`src/rtl/unpack_window_ctrl.sv`:
```
// Unpack window sequencer: holds a two-beat {win_hi, win_lo} window and issues one
// window+cursor+lane-mask group per downstream handshake. Optional counters: UNPACK_STATS_EN.
module unpack_window_ctrl #(
  parameter int BEAT_W       = 256,
  parameter int FIELD_W      = 8,
  parameter int LANES        = 8,
  parameter int START_OFFSET = 175,
  parameter int CUR_W        = 10
) (
  input  logic                  clk,
  input  logic                  rst,
  input  logic [BEAT_W-1:0]     s_tdata,
  input  logic                  s_tvalid,
  input  logic                  s_tlast,
  output logic                  s_tready,
  output logic [2*BEAT_W-1:0]   m_window,
  output logic [CUR_W-1:0]      m_cursor,
  output logic [LANES-1:0]      m_lane_en,
  output logic                  m_last,
  output logic                  m_valid,
  input  logic                  m_ready
`ifdef UNPACK_STATS_EN
  ,
  output logic [31:0]           stat_groups,
  output logic [31:0]           stat_stall_cycles
`endif
);

  localparam int GROUP = LANES * FIELD_W;
  localparam logic [CUR_W-1:0] BEAT_C  = CUR_W'(BEAT_W);
  localparam logic [CUR_W-1:0] GROUP_C = CUR_W'(GROUP);
  localparam logic [CUR_W-1:0] START_C = CUR_W'(START_OFFSET);

  typedef enum logic [1:0] {
    IDLE  = 2'd0,
    FILL  = 2'd1,
    RUN   = 2'd2,
    DRAIN = 2'd3
  } state_e;

  state_e             state_q, state_d;
  logic [BEAT_W-1:0]  win_lo_q, win_lo_d;
  logic [BEAT_W-1:0]  win_hi_q, win_hi_d;
  logic               last_seen_q, last_seen_d;
  logic [CUR_W-1:0]   cursor_q, cursor_d;

  logic [CUR_W-1:0]   nxt;
  logic               wrap;
  logic               ready_raw;
  logic               s_fire;
  logic               m_fire;

  assign nxt      = cursor_q + GROUP_C;
  assign wrap     = (nxt >= BEAT_C);
  assign s_tready = ready_raw && !rst;
  assign s_fire   = s_tvalid && s_tready;
  assign m_fire   = m_valid && m_ready;
  assign m_cursor = cursor_q;

  always_comb begin
    // NOTE: every signal driven here gets a default first so no path can infer a latch.
    state_d     = state_q;
    win_lo_d    = win_lo_q;
    win_hi_d    = win_hi_q;
    last_seen_d = last_seen_q;
    cursor_d    = cursor_q;
    ready_raw   = 1'b0;
    m_valid     = 1'b0;
    m_window    = '0;
    m_lane_en   = '0;
    m_last      = 1'b0;

    unique case (state_q)
      IDLE: begin
        ready_raw = 1'b1;
        if (s_fire) begin
          win_lo_d = s_tdata;
          cursor_d = START_C;
          state_d  = s_tlast ? DRAIN : FILL;
        end
      end

      FILL: begin
        ready_raw = 1'b1;
        if (s_fire) begin
          win_hi_d    = s_tdata;
          last_seen_d = s_tlast;
          state_d     = RUN;
        end
      end

      RUN: begin
        m_valid   = 1'b1;
        m_window  = {win_hi_q, win_lo_q};
        m_lane_en = '1;
        // Refill is offered only on the cycle the window shifts, giving a bubble-free handoff.
        ready_raw = m_ready && wrap && !last_seen_q;
        if (m_fire) begin
          if (!wrap) begin
            cursor_d = nxt;
          end else begin
            win_lo_d = win_hi_q;
            cursor_d = nxt - BEAT_C;
            if (last_seen_q) begin
              state_d = DRAIN;
            end else if (s_tvalid) begin
              win_hi_d    = s_tdata;
              last_seen_d = s_tlast;
            end else begin
              state_d = FILL;
            end
          end
        end
      end

      DRAIN: begin
        m_valid  = 1'b1;
        m_window = {{BEAT_W{1'b0}}, win_lo_q};
        for (int i = 0; i < LANES; i++) begin
          m_lane_en[i] = ((cursor_q + CUR_W'((i + 1) * FIELD_W)) <= BEAT_C);
        end
        m_last = wrap;
        if (m_fire) begin
          if (wrap) begin
            last_seen_d = 1'b0;
            state_d     = IDLE;
          end else begin
            cursor_d = nxt;
          end
        end
      end

      default: state_d = IDLE;
    endcase
  end

  always_ff @(posedge clk) begin
    // NOTE: sequential state uses non-blocking assignments so all registers update together.
    if (rst) begin
      state_q     <= IDLE;
      win_lo_q    <= '0;
      win_hi_q    <= '0;
      last_seen_q <= 1'b0;
      cursor_q    <= START_C;
    end else begin
      state_q     <= state_d;
      win_lo_q    <= win_lo_d;
      win_hi_q    <= win_hi_d;
      last_seen_q <= last_seen_d;
      cursor_q    <= cursor_d;
    end
  end

`ifdef UNPACK_STATS_EN
  logic [31:0] groups_q;
  logic [31:0] stall_q;

  always_ff @(posedge clk) begin
    if (rst) begin
      groups_q <= '0;
      stall_q  <= '0;
    end else begin
      if (m_fire) groups_q <= groups_q + 32'd1;
      // Stall counter saturates rather than wrapping.
      if (m_valid && !m_ready && (stall_q != '1)) stall_q <= stall_q + 32'd1;
    end
  end

  assign stat_groups       = groups_q;
  assign stat_stall_cycles = stall_q;
`endif

endmodule

```
`config.mk`:
```
export PLATFORM = asap7
export DESIGN_NAME = unpack_window_ctrl
export DESIGN_NICKNAME = d
export VERILOG_FILES = /design/src/rtl/unpack_window_ctrl.sv
export SDC_FILE = /design/constraint.sdc
export NUM_CORES = 1
export LEC_CHECK = 0
export ABC_AREA = 1
export BUFFER_PORTS_ARGS = -buffer_cell BUFx4_ASAP7_75t_R
export CAP_MARGIN = 20
export CORE_ASPECT_RATIO = 1.1
export CORE_UTILIZATION = 60
export CORNER = WC
export CTS_BUF_LIST = BUFx8_ASAP7_75t_R
export DETAILED_ROUTE_END_ITERATION = 7
export HOLD_SLACK_MARGIN = 8.0
export PLACE_DENSITY = 0.91
export SETUP_SLACK_MARGIN = 10.0
export SYNTH_ARGS = -nofsm -noshare
export SYNTH_HDL_FRONTEND = slang
export SYNTH_SLANG_ARGS = --single-unit
```
`constraint.sdc`:
```
# times in ps, capacitances in fF
create_clock -name clk -period 1415 [get_ports clk]
set_clock_uncertainty 5 [all_clocks]
set_input_delay 141.5 -clock clk [delete_from_list [all_inputs] [get_ports clk]]
set_output_delay 141.5 -clock clk [all_outputs]
set_load 1 [all_outputs]
```
`asap7_excerpts/config.mk`:
```
# From asap7/config.mk (excerpt)
# A value set with ?= is a default, which the design's own settings replace.
export DONT_USE_CELLS          = *x1p*_ASAP7* *xp*_ASAP7*
export DONT_USE_CELLS          += SDF* ICG*
export IO_PLACER_H             ?= M4
export IO_PLACER_V             ?= M5
export MIN_ROUTING_LAYER       ?= M2
export MIN_CLK_ROUTING_LAYER   ?= M4
export MAX_ROUTING_LAYER       ?= M7
```
`asap7_excerpts/tech.lef`:
```
# From asap7/lef/asap7_tech_1x_201209.lef (excerpt)
LAYER M2
  TYPE ROUTING ;
  DIRECTION HORIZONTAL ;
  WIDTH 0.018 ;
  PITCH 0.045 0.036 ;
END M2
LAYER M3
  TYPE ROUTING ;
  DIRECTION VERTICAL ;
  PITCH 0.036 ;
  WIDTH 0.018 ;
END M3
LAYER M4
  TYPE ROUTING ;
  DIRECTION HORIZONTAL ;
  PITCH 0.048 ;
  WIDTH 0.024 ;
END M4
LAYER M5
  TYPE ROUTING ;
  DIRECTION VERTICAL ;
  PITCH 0.048 ;
  WIDTH 0.024 ;
END M5
LAYER M6
  TYPE ROUTING ;
  DIRECTION HORIZONTAL ;
  PITCH 0.064 ;
  WIDTH 0.032 ;
END M6
LAYER M7
  TYPE ROUTING ;
  DIRECTION VERTICAL ;
  PITCH 0.064 ;
  WIDTH 0.032 ;
  TYPE ROUTING ;
  DIRECTION VERTICAL ;
END M7
# From asap7/lef/asap7sc7p5t_28_R_1x_220121a.lef (excerpt)
SITE asap7sc7p5t
  CLASS CORE ;
  SIZE 0.054 BY 0.270 ;
END asap7sc7p5t
```
`asap7_excerpts/setRC.tcl`:
```
# From asap7/setRC.tcl (excerpt)
# kohm/um and fF/um, for estimates until the routed wires are extracted.
set_layer_rc -layer M2 -resistance 4.62311E-02 -capacitance 1.84542E-01
set_layer_rc -layer M3 -resistance 3.63251E-02 -capacitance 1.53955E-01
set_layer_rc -layer M4 -resistance 2.03083E-02 -capacitance 1.89434E-01
set_layer_rc -layer M5 -resistance 1.93005E-02 -capacitance 1.71593E-01
set_layer_rc -layer M6 -resistance 1.18619E-02 -capacitance 1.76146E-01
set_layer_rc -layer M7 -resistance 1.25311E-02 -capacitance 1.47030E-01
set_wire_rc -signal -resistance 3.23151E-02 -capacitance 1.73323E-01
set_wire_rc -clock -resistance 5.13971E-02 -capacitance 1.44549E-01
```
`asap7_excerpts/cells.lib`:
```
/* An excerpt, not the whole library; the values are those that the flow read. It holds, for a
   selection of cell families, the type with the most instances after synthesis of run 1. It also
   covers part of the worst setup path after synthesis of run 1. Delay tables are given for some
   arcs of that path, cut to the rows and columns near its slews and loads. Units and nominal
   conditions, the same in each file, are given once. Other cells, attributes and tables are
   omitted. */
/* asap7/lib/NLDM/asap7sc7p5t_INVBUF_RVT_SS_nldm_220122.lib.gz */
library (asap7sc7p5t_INVBUF_RVT_SS_nldm_211120) {
  delay_model : table_lookup;
  capacitive_load_unit (1,ff);
  leakage_power_unit : "1pW";
  time_unit : "1ps";
  voltage_unit : "1V";
  nom_temperature : 100;
  nom_voltage : 0.63;
  operating_conditions (PVT_0P63V_100C) {
    process : 1;
    temperature : 100;
    voltage : 0.63;
  }
  lu_table_template (delay_template_7x7_x1) {
    variable_1 : input_net_transition;
    variable_2 : total_output_net_capacitance;
  }
  cell (BUFx2_ASAP7_75t_R) {
    area : 0.0729;
    pin (Y) {
      direction : output;
      function : "A";
      timing () {
        related_pin : "A";
        timing_sense : positive_unate;
        timing_type : combinational;
        cell_rise (delay_template_7x7_x1) {
          index_1 ("5, 10, 20, 40");
          index_2 ("2.88, 5.76, 11.52");
          values ( \
            "29.7048, 39.3654, 58.0474", \
            "31.6256, 41.1868, 59.9505", \
            "35.1704, 44.8399, 63.53", \
            "41.9959, 51.6744, 70.2806" \
          );
        }
      }
    }
    pin (A) {
      direction : input;
      capacitance : 0.5065;
    }
  }
  cell (INVx1_ASAP7_75t_R) {
    area : 0.04374;
    pin (Y) {
      direction : output;
      function : "!A";
      timing () {
        related_pin : "A";
        timing_sense : negative_unate;
        timing_type : combinational;
        cell_fall (delay_template_7x7_x1) {
          index_1 ("20, 40");
          index_2 ("2.88, 5.76, 11.52");
          values ( \
            "24.2587, 38.2193, 66.037", \
            "31.9242, 45.8725, 73.6283" \
          );
        }
      }
    }
    pin (A) {
      direction : input;
      capacitance : 0.578766;
    }
  }
}
/* asap7/lib/NLDM/asap7sc7p5t_OA_RVT_SS_nldm_211120.lib.gz */
library (asap7sc7p5t_OA_RVT_SS_nldm_211120) {
  lu_table_template (delay_template_7x7_x1) {
    variable_1 : input_net_transition;
    variable_2 : total_output_net_capacitance;
  }
  cell (OAI21x1_ASAP7_75t_R) {
    area : 0.11664;
    leakage_power () {
      value : 1909.21;
    }
    pin (Y) {
      direction : output;
      function : "(!A1 * !A2) + (!B)";
      timing () {
        related_pin : "A1";
        timing_sense : negative_unate;
        timing_type : combinational;
        cell_rise (delay_template_7x7_x1) {
          index_1 ("40, 80, 160");
          index_2 ("2.88, 5.76");
          values ( \
            "39.6214, 58.0573", \
            "51.4414, 71.398", \
            "66.8712, 93.0214" \
          );
        }
      }
    }
    pin (A1) {
      direction : input;
      capacitance : 1.02824;
    }
    pin (A2) {
      direction : input;
      capacitance : 0.874367;
    }
    pin (B) {
      direction : input;
      capacitance : 1.16756;
    }
  }
}
/* asap7/lib/NLDM/asap7sc7p5t_SEQ_RVT_SS_nldm_220123.lib */
library (asap7sc7p5t_SEQ_RVT_SS_nldm_220123) {
  cell (DFFHQNx1_ASAP7_75t_R) {
    area : 0.2916;
    leakage_power () {
      value : 3148.24;
    }
    pin (QN) {
      direction : output;
      function : "IQN";
    }
    pin (CLK) {
      direction : input;
      capacitance : 0.446638;
    }
    pin (D) {
      direction : input;
      capacitance : 0.524726;
    }
    ff (IQN,IQNN) {
      clocked_on : "CLK";
      next_state : "!D";
    }
  }
}
/* asap7/lib/NLDM/asap7sc7p5t_SIMPLE_RVT_SS_nldm_211120.lib.gz */
library (asap7sc7p5t_SIMPLE_RVT_SS_nldm_211120) {
  lu_table_template (delay_template_7x7_x1) {
    variable_1 : input_net_transition;
    variable_2 : total_output_net_capacitance;
  }
  cell (NAND2x1_ASAP7_75t_R) {
    area : 0.08748;
    pin (Y) {
      direction : output;
      function : "(!A) + (!B)";
      timing () {
        related_pin : "A";
        timing_sense : negative_unate;
        timing_type : combinational;
        cell_rise (delay_template_7x7_x1) {
          index_1 ("40, 80, 160");
          index_2 ("1.44, 2.88, 5.76");
          values ( \
            "32.5429, 42.1174, 60.3528", \
            "44.0199, 56.3233, 75.6876", \
            "59.9014, 76.6312, 102.907" \
          );
        }
      }
    }
    pin (A) {
      direction : input;
      capacitance : 0.924899;
    }
    pin (B) {
      direction : input;
      capacitance : 0.924444;
    }
  }
  cell (NOR2x1_ASAP7_75t_R) {
    area : 0.08748;
    leakage_power () {
      value : 1352.53;
    }
    pin (Y) {
      direction : output;
      function : "(!A * !B)";
      timing () {
        related_pin : "B";
        timing_sense : negative_unate;
        timing_type : combinational;
        cell_rise (delay_template_7x7_x1) {
          index_1 ("20, 40, 80");
          index_2 ("0.72, 1.44, 2.88");
          values ( \
            "16.5138, 21.2471, 30.6211", \
            "20.4932, 26.8619, 36.9603", \
            "25.4163, 33.7926, 47.462" \
          );
        }
      }
    }
    pin (A) {
      direction : input;
      capacitance : 0.940205;
    }
    pin (B) {
      direction : input;
      capacitance : 0.955654;
    }
  }
  cell (NOR3x1_ASAP7_75t_R) {
    area : 0.16038;
    pin (Y) {
      direction : output;
      function : "(!A * !B * !C)";
      timing () {
        related_pin : "A";
        timing_sense : negative_unate;
        timing_type : combinational;
        cell_fall (delay_template_7x7_x1) {
          index_1 ("40, 80");
          index_2 ("0.72, 1.44, 2.88");
          values ( \
            "22.7347, 27.818, 35.7612", \
            "30.8002, 37.7588, 48.6215" \
          );
        }
      }
    }
    pin (A) {
      direction : input;
      capacitance : 1.23665;
    }
    pin (B) {
      direction : input;
      capacitance : 1.19875;
    }
    pin (C) {
      direction : input;
      capacitance : 1.15363;
    }
  }
}
```
### Use of the excerpt's cells after synthesis of run 1

Instances and area:

| cell | number | area (sq um) |
|---|---|---|
| NOR2x1 | 1040 | 90.979 |
| OAI21x1 | 525 | 61.236 |
| DFFHQNx1 | 520 | 151.632 |
| BUFx2 | 148 | 10.789 |
| INVx1 | 16 | 0.700 |
| NAND2x1 | 11 | 0.962 |
| NOR3x1 | 1 | 0.160 |
| other types (19) | 929 | 82.858 |
| total | 3190 | 399.317 |

### Worst setup path after synthesis of run 1, arc by arc

No wires, ideal clock.

| start of the path | value |
|---|---|
| path kind | input port to flip-flop |
| arrival at the input port | 141.5 ps |

Arc by arc:

| cell | pins | transitions | input transition (ps) | fanout | load (fF) | cell delay (ps) | arrival at the output (ps) |
|---|---|---|---|---|---|---|---|
| BUFx2 | A -> Y | rise -> rise | 0.0 | 5 | 4.28 | 32.5 | 174.0 |
| INVx1 | A -> Y | rise -> fall | 36.1 | 6 | 3.47 | 33.3 | 207.3 |
| NAND2x1 | A -> Y | fall -> rise | 40.8 | 2 | 2.19 | 37.8 | 245.1 |
| NOR3x1 | A -> Y | rise -> fall | 46.3 | 3 | 2.62 | 36.2 | 281.3 |
| OAI21x1 | A1 -> Y | fall -> rise | 42.7 | 8 | 4.46 | 50.6 | 331.9 |
| BUFx3 | A -> Y | rise -> rise | 77.1 | 10 | 5.60 | 53.2 | 385.1 |
| BUFx2 | A -> Y | rise -> rise | 34.3 | 10 | 8.74 | 59.4 | 444.5 |
| OAI21x1 | A2 -> Y | rise -> fall | 67.3 | 1 | 0.95 | 24.3 | 468.8 |
| NOR2x1 | B -> Y | fall -> rise | 33.4 | 1 | 0.52 | 17.6 | 486.4 |

| at the end point | value |
|---|---|
| data arrival time | 486.4 ps |
| data required time | 1380.0 ps |
| setup slack | 893.6 ps |

==> results of run 1 <==
metal layers:
layer / vias up / part of all wire / track usage
M7: - / 0.00010 / 0
M4: 548 / 0.17 / 0.0972
M2: 15293 / 0.33 / 0.319
M1: 11400 / - / -
M6: 2 / 0.00060 / 0
M3: 2074 / 0.44 / 0.278
M5: 12 / 0.064 / 0.0524
placed cells by master, fill, tap and decap left out, types with 2 or more instances in the layout:
master	n
OAI21x1	525
BUFx5	20
BUFx3	6
INVx2	8
BUFx8	89
BUFx4	792
AND2x2	514
DFFHQNx1	519
AOI21x1	11
XOR2x2	4
OA21x2	3
AO21x1	262
NOR2x1	1040
AND3x1	2
AND4x1	3
INVx1	30
INVx3	4
BUFx2	6
BUFx6f	8
NAND2x1	11
final cells by class:
| class | count | area [um2] | area share |
|---|---|---|---|
| Sequential cell | 520 | 152 | 0.312 |
| Multi-Input combinational cell | 2382 | 225 | 0.463 |
| Tie cell | 1 | 0.0437 | 0.0000901 |
| Tap cell | 198 | 5.77 | 0.0119 |
| Timing Repair Buffer | 832 | 85.3 | 0.176 |
| Clock inverter | 25 | 1.28 | 0.00264 |
| Clock buffer | 89 | 15.6 | 0.0321 |
| Inverter | 19 | 0.991 | 0.00204 |
worst register-to-register path, stage by stage (launching register included):
cell and delay (ps):
DFFHQNx3 184, INVx2 60, NAND2x1 32, NAND2x1 33, NOR3x1 48, OAI21x1 62
BUFx6f 76, BUFx5 141, AND2x2 139, NOR2x1 20
cell families (layout without fill, tap and decap cells):
group	Yosys count	in the layout	synth area share
AOI/OAI and AO/OA	803	803	0.215
and+or+nand+nor	1574	1574	0.345
other	1	1	0.000110
DFF	520	520	0.380
xor gates and xnor gates	5	5	0.00201
buffers and inverters	287	965	0.0573
metrics by stage:
stage,cell area [um2],setup slack [ps],hold WS (ps),util,std cells
after floorplan,399,894,95.1,-,3190
after global placement,469,586,96.9,0.713,3952
after detailed placement,469,573,97.2,0.713,3952
after CTS,485,427,30.0,0.739,4066
after global routing,485,378,27.4,0.739,4066
final,485,414,38.7,0.739,4066
report_power, final:
| part | internal (mW) | total [mW] | switching (mW) | leakage, nW |
|---|---|---|---|---|
| combinational | 0.150 | 0.314 | 0.159 | 5390 |
| sequential | 0.411 | 0.440 | 0.0279 | 1380 |
| clock | 0.168 | 0.292 | 0.123 | 307 |
registers in the layout, summed over array words and instances, names as in the netlist:
register     cells
last_seen_q      1
m_cursor         5
state_q          2
win_hi_q       256
win_lo_q       256
worst max path at each step:
stage / from / to / slack [ps] / depth (start not counted)
global route: state_q[1]$_SDFFE_PP0P_ / m_window[393] / 378 / 5
global placement: state_q[1]$_SDFFE_PP0P_ / m_window[470] / 586 / 5
floorplan: rst / win_lo_q[176]$_SDFFE_PP0P_ / 894 / 9
detailed placement: state_q[1]$_SDFFE_PP0P_ / m_window[360] / 573 / 5
finish: state_q[1]$_SDFFE_PP0P_ / m_window[400] / 414 / 5
CTS: state_q[1]$_SDFFE_PP0P_ / m_window[360] / 427 / 5
==> metrics.md, run 1 <==
| Metric | Value |
|---|---|
| Unrepaired setup endpoints after global routing | `no` |
| Core area | `657 um2` |
| Worst setup path category | `reg -> out` |
| Worst Max-Slew Pin Slew | `326 ps` |
| Failing checks | `slew limit` |
| DRC errors left | `0` |
| Leading area contributor after synthesis | `DFFHQNx1` |
| Crit-path cells | `NOR2x1 -> INVx6 -> BUFx5 -> NOR2x1 -> BUFx4` |
| Longest Clk Path Bufs | `3` |
| Skew-Pair Late Insertion Delay | `131 ps` |
| Synth top area share | `0.380` |
| Full die area | `773 um2` |
| CP max stage delay | `172 ps` |
| # hold bufs at CTS | `0` |
| CTS Root Cell | `BUFx8` |
| Reg2reg path depth | `9` |
| M2 wire length | `3300 um` |
| Vias | `29329` |
| Syn Inst Count | `3190` |
| Top FF cell, synth | `DFFHQNx1` |
| Power Total | `1.05 mW` |
| Fillers | `3280` |
| Largest net degree at the start of global routing | `92` |
| Synth Cell Area | `399 um2` |
| Pwr Density | `2160 nW/um2` |
| Vias in the first global route | `26682` |
| First-pass GRT wire length | `14900 um` |
| Slew Limit Headroom | `-0.0196` |
| Nets | `4078` |
| Critical Path End Type | `primary output` |
| Total grt overflow | `0` |
| #FFs+latches synth | `520` |
| Tcrit/Tclk final | `0.707` |
| Min-delay src | `rst` |
| Buffer count from post-CTS setup fixing | `0` |
| Routability Congestion | `0.622` |
| Top cell by count, worst path | `NOR2x1` |
| WL/cell | `2.47 um` |
| Rows | `99` |
| Avg Inst Size Synth | `0.125 um2` |
| Post-DR vias/cell | `7.21` |
| Total nets after synthesis | `3451` |
| M3 wire len | `4390 um` |
| WP buf/inv | `3` |
| Startpoint Class | `flop` |
| Resized cells post-CTS | `0` |
| Clock sinks | `520` |
| Clock-pin transition on the worst setup and hold timing paths | `23 ps` |
| HP Class | `in -> reg` |
| Initial Util | `0.608` |
| Hold Vio Cnt, Final | `0` |
| Fin. max-slew vios | `14` |
| Pleak | `7070 nW` |
| Number of DRC markers in iteration 0 | `693` |
| WP data required | `1269 ps` |
| Fin crit period | `1001 ps` |
| # IOs | `794` |
| Post-synthesis sequential area ratio | `0.380` |
| Worst Path Arrival | `854 ps` |
| Max cap viols | `0` |
| Status | `finished, violations left` |
| Final WL | `10000 um` |
| Count leader, synth | `NOR2x1` |
| Final setup TNS | `0 ps` |
| Final HPWL DP | `7540 um` |
| Setup violations, final | `0` |
| Layout area overhead | `21.6%` |
| Peak Freq | `999 MHz` |
| Peak VDD IR | `980 uV` |
| Crit path max-delay family | `buffers and inverters` |
| GRT Resource Usage Total | `0.151` |
| Total CTS buffers | `61` |
| CTS tree | `built` |
| Setup slack, reg-to-reg | `605 ps` |
| Critical path fanouts, max | `86` |
| H-tree levels | `2` |
| IO buf count | `792` |
| Synth async-reset ratio | `0` |
| Worst hold stages | `2` |
| Total number of yosys warnings | `1` |
| M4 Routed Length | `1700 um` |
| Share of cells above drive strength 1 | `0.377` |
| Endpoint of the worst hold path | `state_q[1]$_SDFFE_PP0P_` |
| Synth cell types | `26` |
| First-pass iteration count of the detailed router | `4` |
| Worst r2r src | `state_q[1]$_SDFFE_PP0P_` |
| FF-to-FF End | `win_lo_q[217]$_SDFFE_PP0P_` |
| Synth area leaders | `DFFHQNx1 (38%), NOR2x1 (23%), OAI21x1 (15%), AND2x2 (11%), AO21x1 (5.7%)` |
| Critical path's slowest cell | `DFFHQNx3` |
| Die height | `29.1 um` |
| Die Wd | `26.6 um` |
| Commonest cells in the synthesized netlist | `NOR2x1 (1040), OAI21x1 (525), DFFHQNx1 (520)` |
| N_diodes | `0` |
| Final ANT Viol Nets | `0` |
No activity file was read; power rests on OpenSTA's default activity.
==> run 2, diff against run 1 <==
ABC_AREA = 0   (was 1)
CORE_UTILIZATION = 52   (was 60)
PLACE_DENSITY = 0.82   (was 0.91)
clock period = 840 ps   (was 1415 ps; I/O delays follow)
==> metrics.md, run 2 <==
| Metric | Value |
|---|---|
| Status | `finished, violations left` |
| Failing checks | `slew limit` |
| Die height | `34.1 um (+17%)` |
| Syn Inst Count | `3946 (+24%)` |
| Placed inst area | `509 um2 (+8.7%)` |
| Pint | `1.05 mW (+44%)` |
| Tcrit/Tclk final | `0.937` |
| Synth cell types | `31 (+19%)` |
| Commonest non-fill, non-tap cell in the layout | `BUFx4` |
| Rows | `118 (+19%)` |
| Initial Util | `0.525 (-0.0828)` |
| Avg Inst Size Synth | `0.123 um2 (-1.4%)` |
| Buffer count from post-CTS setup fixing | `0 (unchanged)` |
| Area share of xor/xnor cells in the synthesized design | `0.000988 (-0.00102)` |
| WP data required | `751 ps (-517 ps)` |
| N_diodes | `0 (unchanged)` |
| Worst Max-Slew Pin Slew | `328 ps (+1.87 ps)` |
| Worst r2r src | `m_cursor[8]$_SDFFE_PP0P_` |
| Critical Path End Type | `primary output` |
| Sequential Area | `152 um2 (about the same)` |
| Die Wd | `31.2 um (+17%)` |
| GRT Resource Usage Total | `0.155 (+0.00479)` |
| Number of DRC markers in iteration 0 | `1773 (+160%)` |
| Main combinational cell family by area after synthesis | `compound AO/OA/AOI/OAI gates` |
| Final ANT Viol Nets | `0 (unchanged)` |
| Worst hold stages | `3 (+1)` |
| Leading area contributor after synthesis | `DFFHQNx1` |
| M2 wire length | `4160 um (+26%)` |
| Post-synthesis sequential area ratio | `0.311 (-0.0684)` |
| Share of cells above drive strength 1 | `0.457 (+0.0803)` |
| Post-DR vias/cell | `9.02 (+25%)` |
| Endpoint of the worst hold path | `state_q[1]$_SDFFE_PP0P_` |
| Multi-input logic area | `246 um2 (+9.7%)` |
| Count leader, synth | `OA211x2` |
| Total number of yosys warnings | `1 (unchanged)` |
| Final HPWL DP | `9180 um (+22%)` |
| Largest net degree at the start of global routing | `138 (+50%)` |
| CP max stage delay | `140 ps (-31 ps)` |
| Skew-Pair Late Insertion Delay | `131 ps (about the same)` |
| M4 Routed Length | `2830 um (+67%)` |
| Vias | `42541 (+45%)` |
| First-pass iteration count of the detailed router | `6 (+2)` |
| Routability Congestion | `0.601 (-3.4%)` |
| Critical path fanouts, max | `108 (+26%)` |
| Reg2reg path depth | `5 (-4)` |
| Sequential share of power | `0.439 (+0.018)` |
| Layout area overhead | `11.8%` |
| M3 wire len | `6790 um (+55%)` |
| Peak Freq | `1270 MHz` |
| H-tree levels | `3 (+1)` |
| Adder-cell share of the synthesized area | `0 (unchanged)` |
| Combinational power share | `0.227 (-0.073)` |
| Nets | `4634 (+14%)` |
| Pwr Density | `2700 nW/um2 (+25%)` |
| Switch share | `0.281 (-0.0152)` |
| Longest Clk Path Bufs | `3 (unchanged)` |
| Setup slack, reg-to-reg | `121 ps (-484 ps)` |
| Fillers | `4497 (+37%)` |
| Pleak | `8330 nW (+18%)` |
| Total CTS buffers | `68 (+11%)` |
| Synth area leaders | `DFFHQNx1 (31%), OA211x2 (18%), AO21x1 (9.4%), NOR2x1 (9.3%), AO221x1 (7.7%)` |
| # IOs | `794 (unchanged)` |
| Crit-path cells | `BUFx5 -> BUFx6f -> AND3x1 -> BUFx4` |
| Synth async-reset ratio | `0 (unchanged)` |
| Final WL | `14600 um (+45%)` |
| Total nets after synthesis | `4207 (+22%)` |
| Setup violations, final | `0 (unchanged)` |
| Peak VDD IR | `1170 uV (+20%)` |
| Total grt overflow | `0 (unchanged)` |
| Most frequent cells in the layout | `BUFx4 (791), OA211x2 (771), AO21x1 (523), NOR2x1 (520), DFFHQNx1 (518)` |
| Simple-Gate Fraction of Synth Area | `0.144 (-0.201)` |
| Fin util | `0.587 (-0.152)` |
| DRC errors left | `0 (unchanged)` |
| Unrepaired setup endpoints after global routing | `no` |
| Min-delay src | `s_tvalid` |
| CTS tree | `built` |
| Commonest cells in the synthesized netlist | `OA211x2 (771), AO21x1 (523), DFFHQNx1 (520), NOR2x1 (520), BUFx2 (496)` |
| Hold Vio Cnt, Final | `0 (unchanged)` |
| FF-to-FF End | `win_hi_q[75]$_SDFFE_PP0P_` |
| Worst setup path category | `reg -> out` |
| WHS | `20.4 ps (-18.3 ps)` |
| Clock-pin transition on the worst setup and hold timing paths | `22 ps (about the same)` |
| Worst Path Arrival | `698 ps (-156 ps)` |
| CTS Root Cell | `BUFx8` |
| Compound-Gate Fraction of Synth Area | `0.361 (+0.145)` |
| WL/cell | `3.09 um (+25%)` |
| Max cap viols | `0 (unchanged)` |
| Final Cell Area | `544 um2 (+12%)` |
| Synth Cell Area | `487 um2 (+22%)` |
| Power Total | `1.47 mW (+41%)` |
| Clk pwr share | `0.333 (+0.054)` |
| HP Class | `in -> reg` |
| Synth top area share | `0.311 (-0.0684)` |
| Critical path's slowest cell | `DFFHQNx3` |
| Final setup TNS | `0 ps (unchanged)` |
| First-pass GRT wire length | `21300 um (+43%)` |
| Top FF cell, synth | `DFFHQNx1` |
| P_sw | `413 uW (+33%)` |
| Core area | `927 um2 (+41%)` |
| Fin. max-slew vios | `68 (+54)` |
| Vias in the first global route | `36729 (+38%)` |
| Fin crit period | `787 ps` |
| IO buf count | `792 (unchanged)` |
| Full die area | `1060 um2 (+38%)` |
| Slew Limit Headroom | `-0.0254 (-0.00585)` |
| Clock sinks | `520 (unchanged)` |
| Startpoint Class | `flop` |
| #FFs+latches synth | `520 (unchanged)` |
run 2: how the worst max path moves through the flow:
stage | start | to | slack (ps) | cells after the start
after floorplan | m_cursor[8]$_SDFFE_PP0P_ | win_hi_q[0]$_SDFFE_PP0P_ | 345 | 9
after global placement | m_cursor[8]$_SDFFE_PP0P_ | win_hi_q[104]$_SDFFE_PP0P_ | 178 | 5
after detailed placement | m_cursor[8]$_SDFFE_PP0P_ | win_hi_q[72]$_SDFFE_PP0P_ | 170 | 5
after CTS | m_cursor[8]$_SDFFE_PP0P_ | s_tready | 38 | 6
after global routing | m_cursor[8]$_SDFFE_PP0P_ | s_tready | 29 | 6
final | state_q[0]$_SDFFE_PP0P_ | m_window[352] | 53 | 4
run 2: kinds of logic after synthesis:
logic type / Yosys count
compound gates: 1570
buf+inv: 1051
other cells: 1
flops: 520
xor+xnor: 3
simple gates: 801
run 2: area by class of cell:
class / instances / share of cell area
Clock buffer: 83 / 0.0267
Clock inverter: 36 / 0.00353
Inverter: 268 / 0.0218
Multi-Input combinational cell: 2374 / 0.453
Sequential cell: 520 / 0.279
Tap cell: 296 / 0.0159
Tie cell: 1 / 0.0000803
Timing Repair Buffer: 1140 / 0.201
run 2: through the flow:
stage,setup slack (ps),std cells
final,52.8,4718
after global routing,29.2,4718
after CTS,37.6,4716
after detailed placement,170,4342
after global placement,178,4342
after floorplan,345,3946
run 2: critical path, delay by kind of cell, from the launching register on:
family	cells	cell delay [ps]
buf+inv	3	237
flops	1	140
simple gates	1	84
run 2: power groups by stage:
stage	clock (mW)	combinational, mW	sequential (mW)
detailed placement	0	0.312	0.665
finish	0.490	0.334	0.646
floorplan	0	0.272	0.662
CTS	0.487	0.330	0.646
global route	0.509	0.345	0.647
global placement	0	0.310	0.665
run 2: what timing repair did:
item	4_1_cts	5_1_grt
gates resized for setup	0	0
hold buffers	255	2
hold endpoints to repair	255	2
run 2: metal layers:
layer  global-route usage  vias to the layer above  share of wire
M7                      0                        -              0
M6                      0                        0        0.00048
M5                 0.0469                       10          0.055
M4                 0.0602                      797           0.19
M3                  0.305                     5131           0.47
M2                  0.349                    21768           0.29
M1                      -                    14835              -
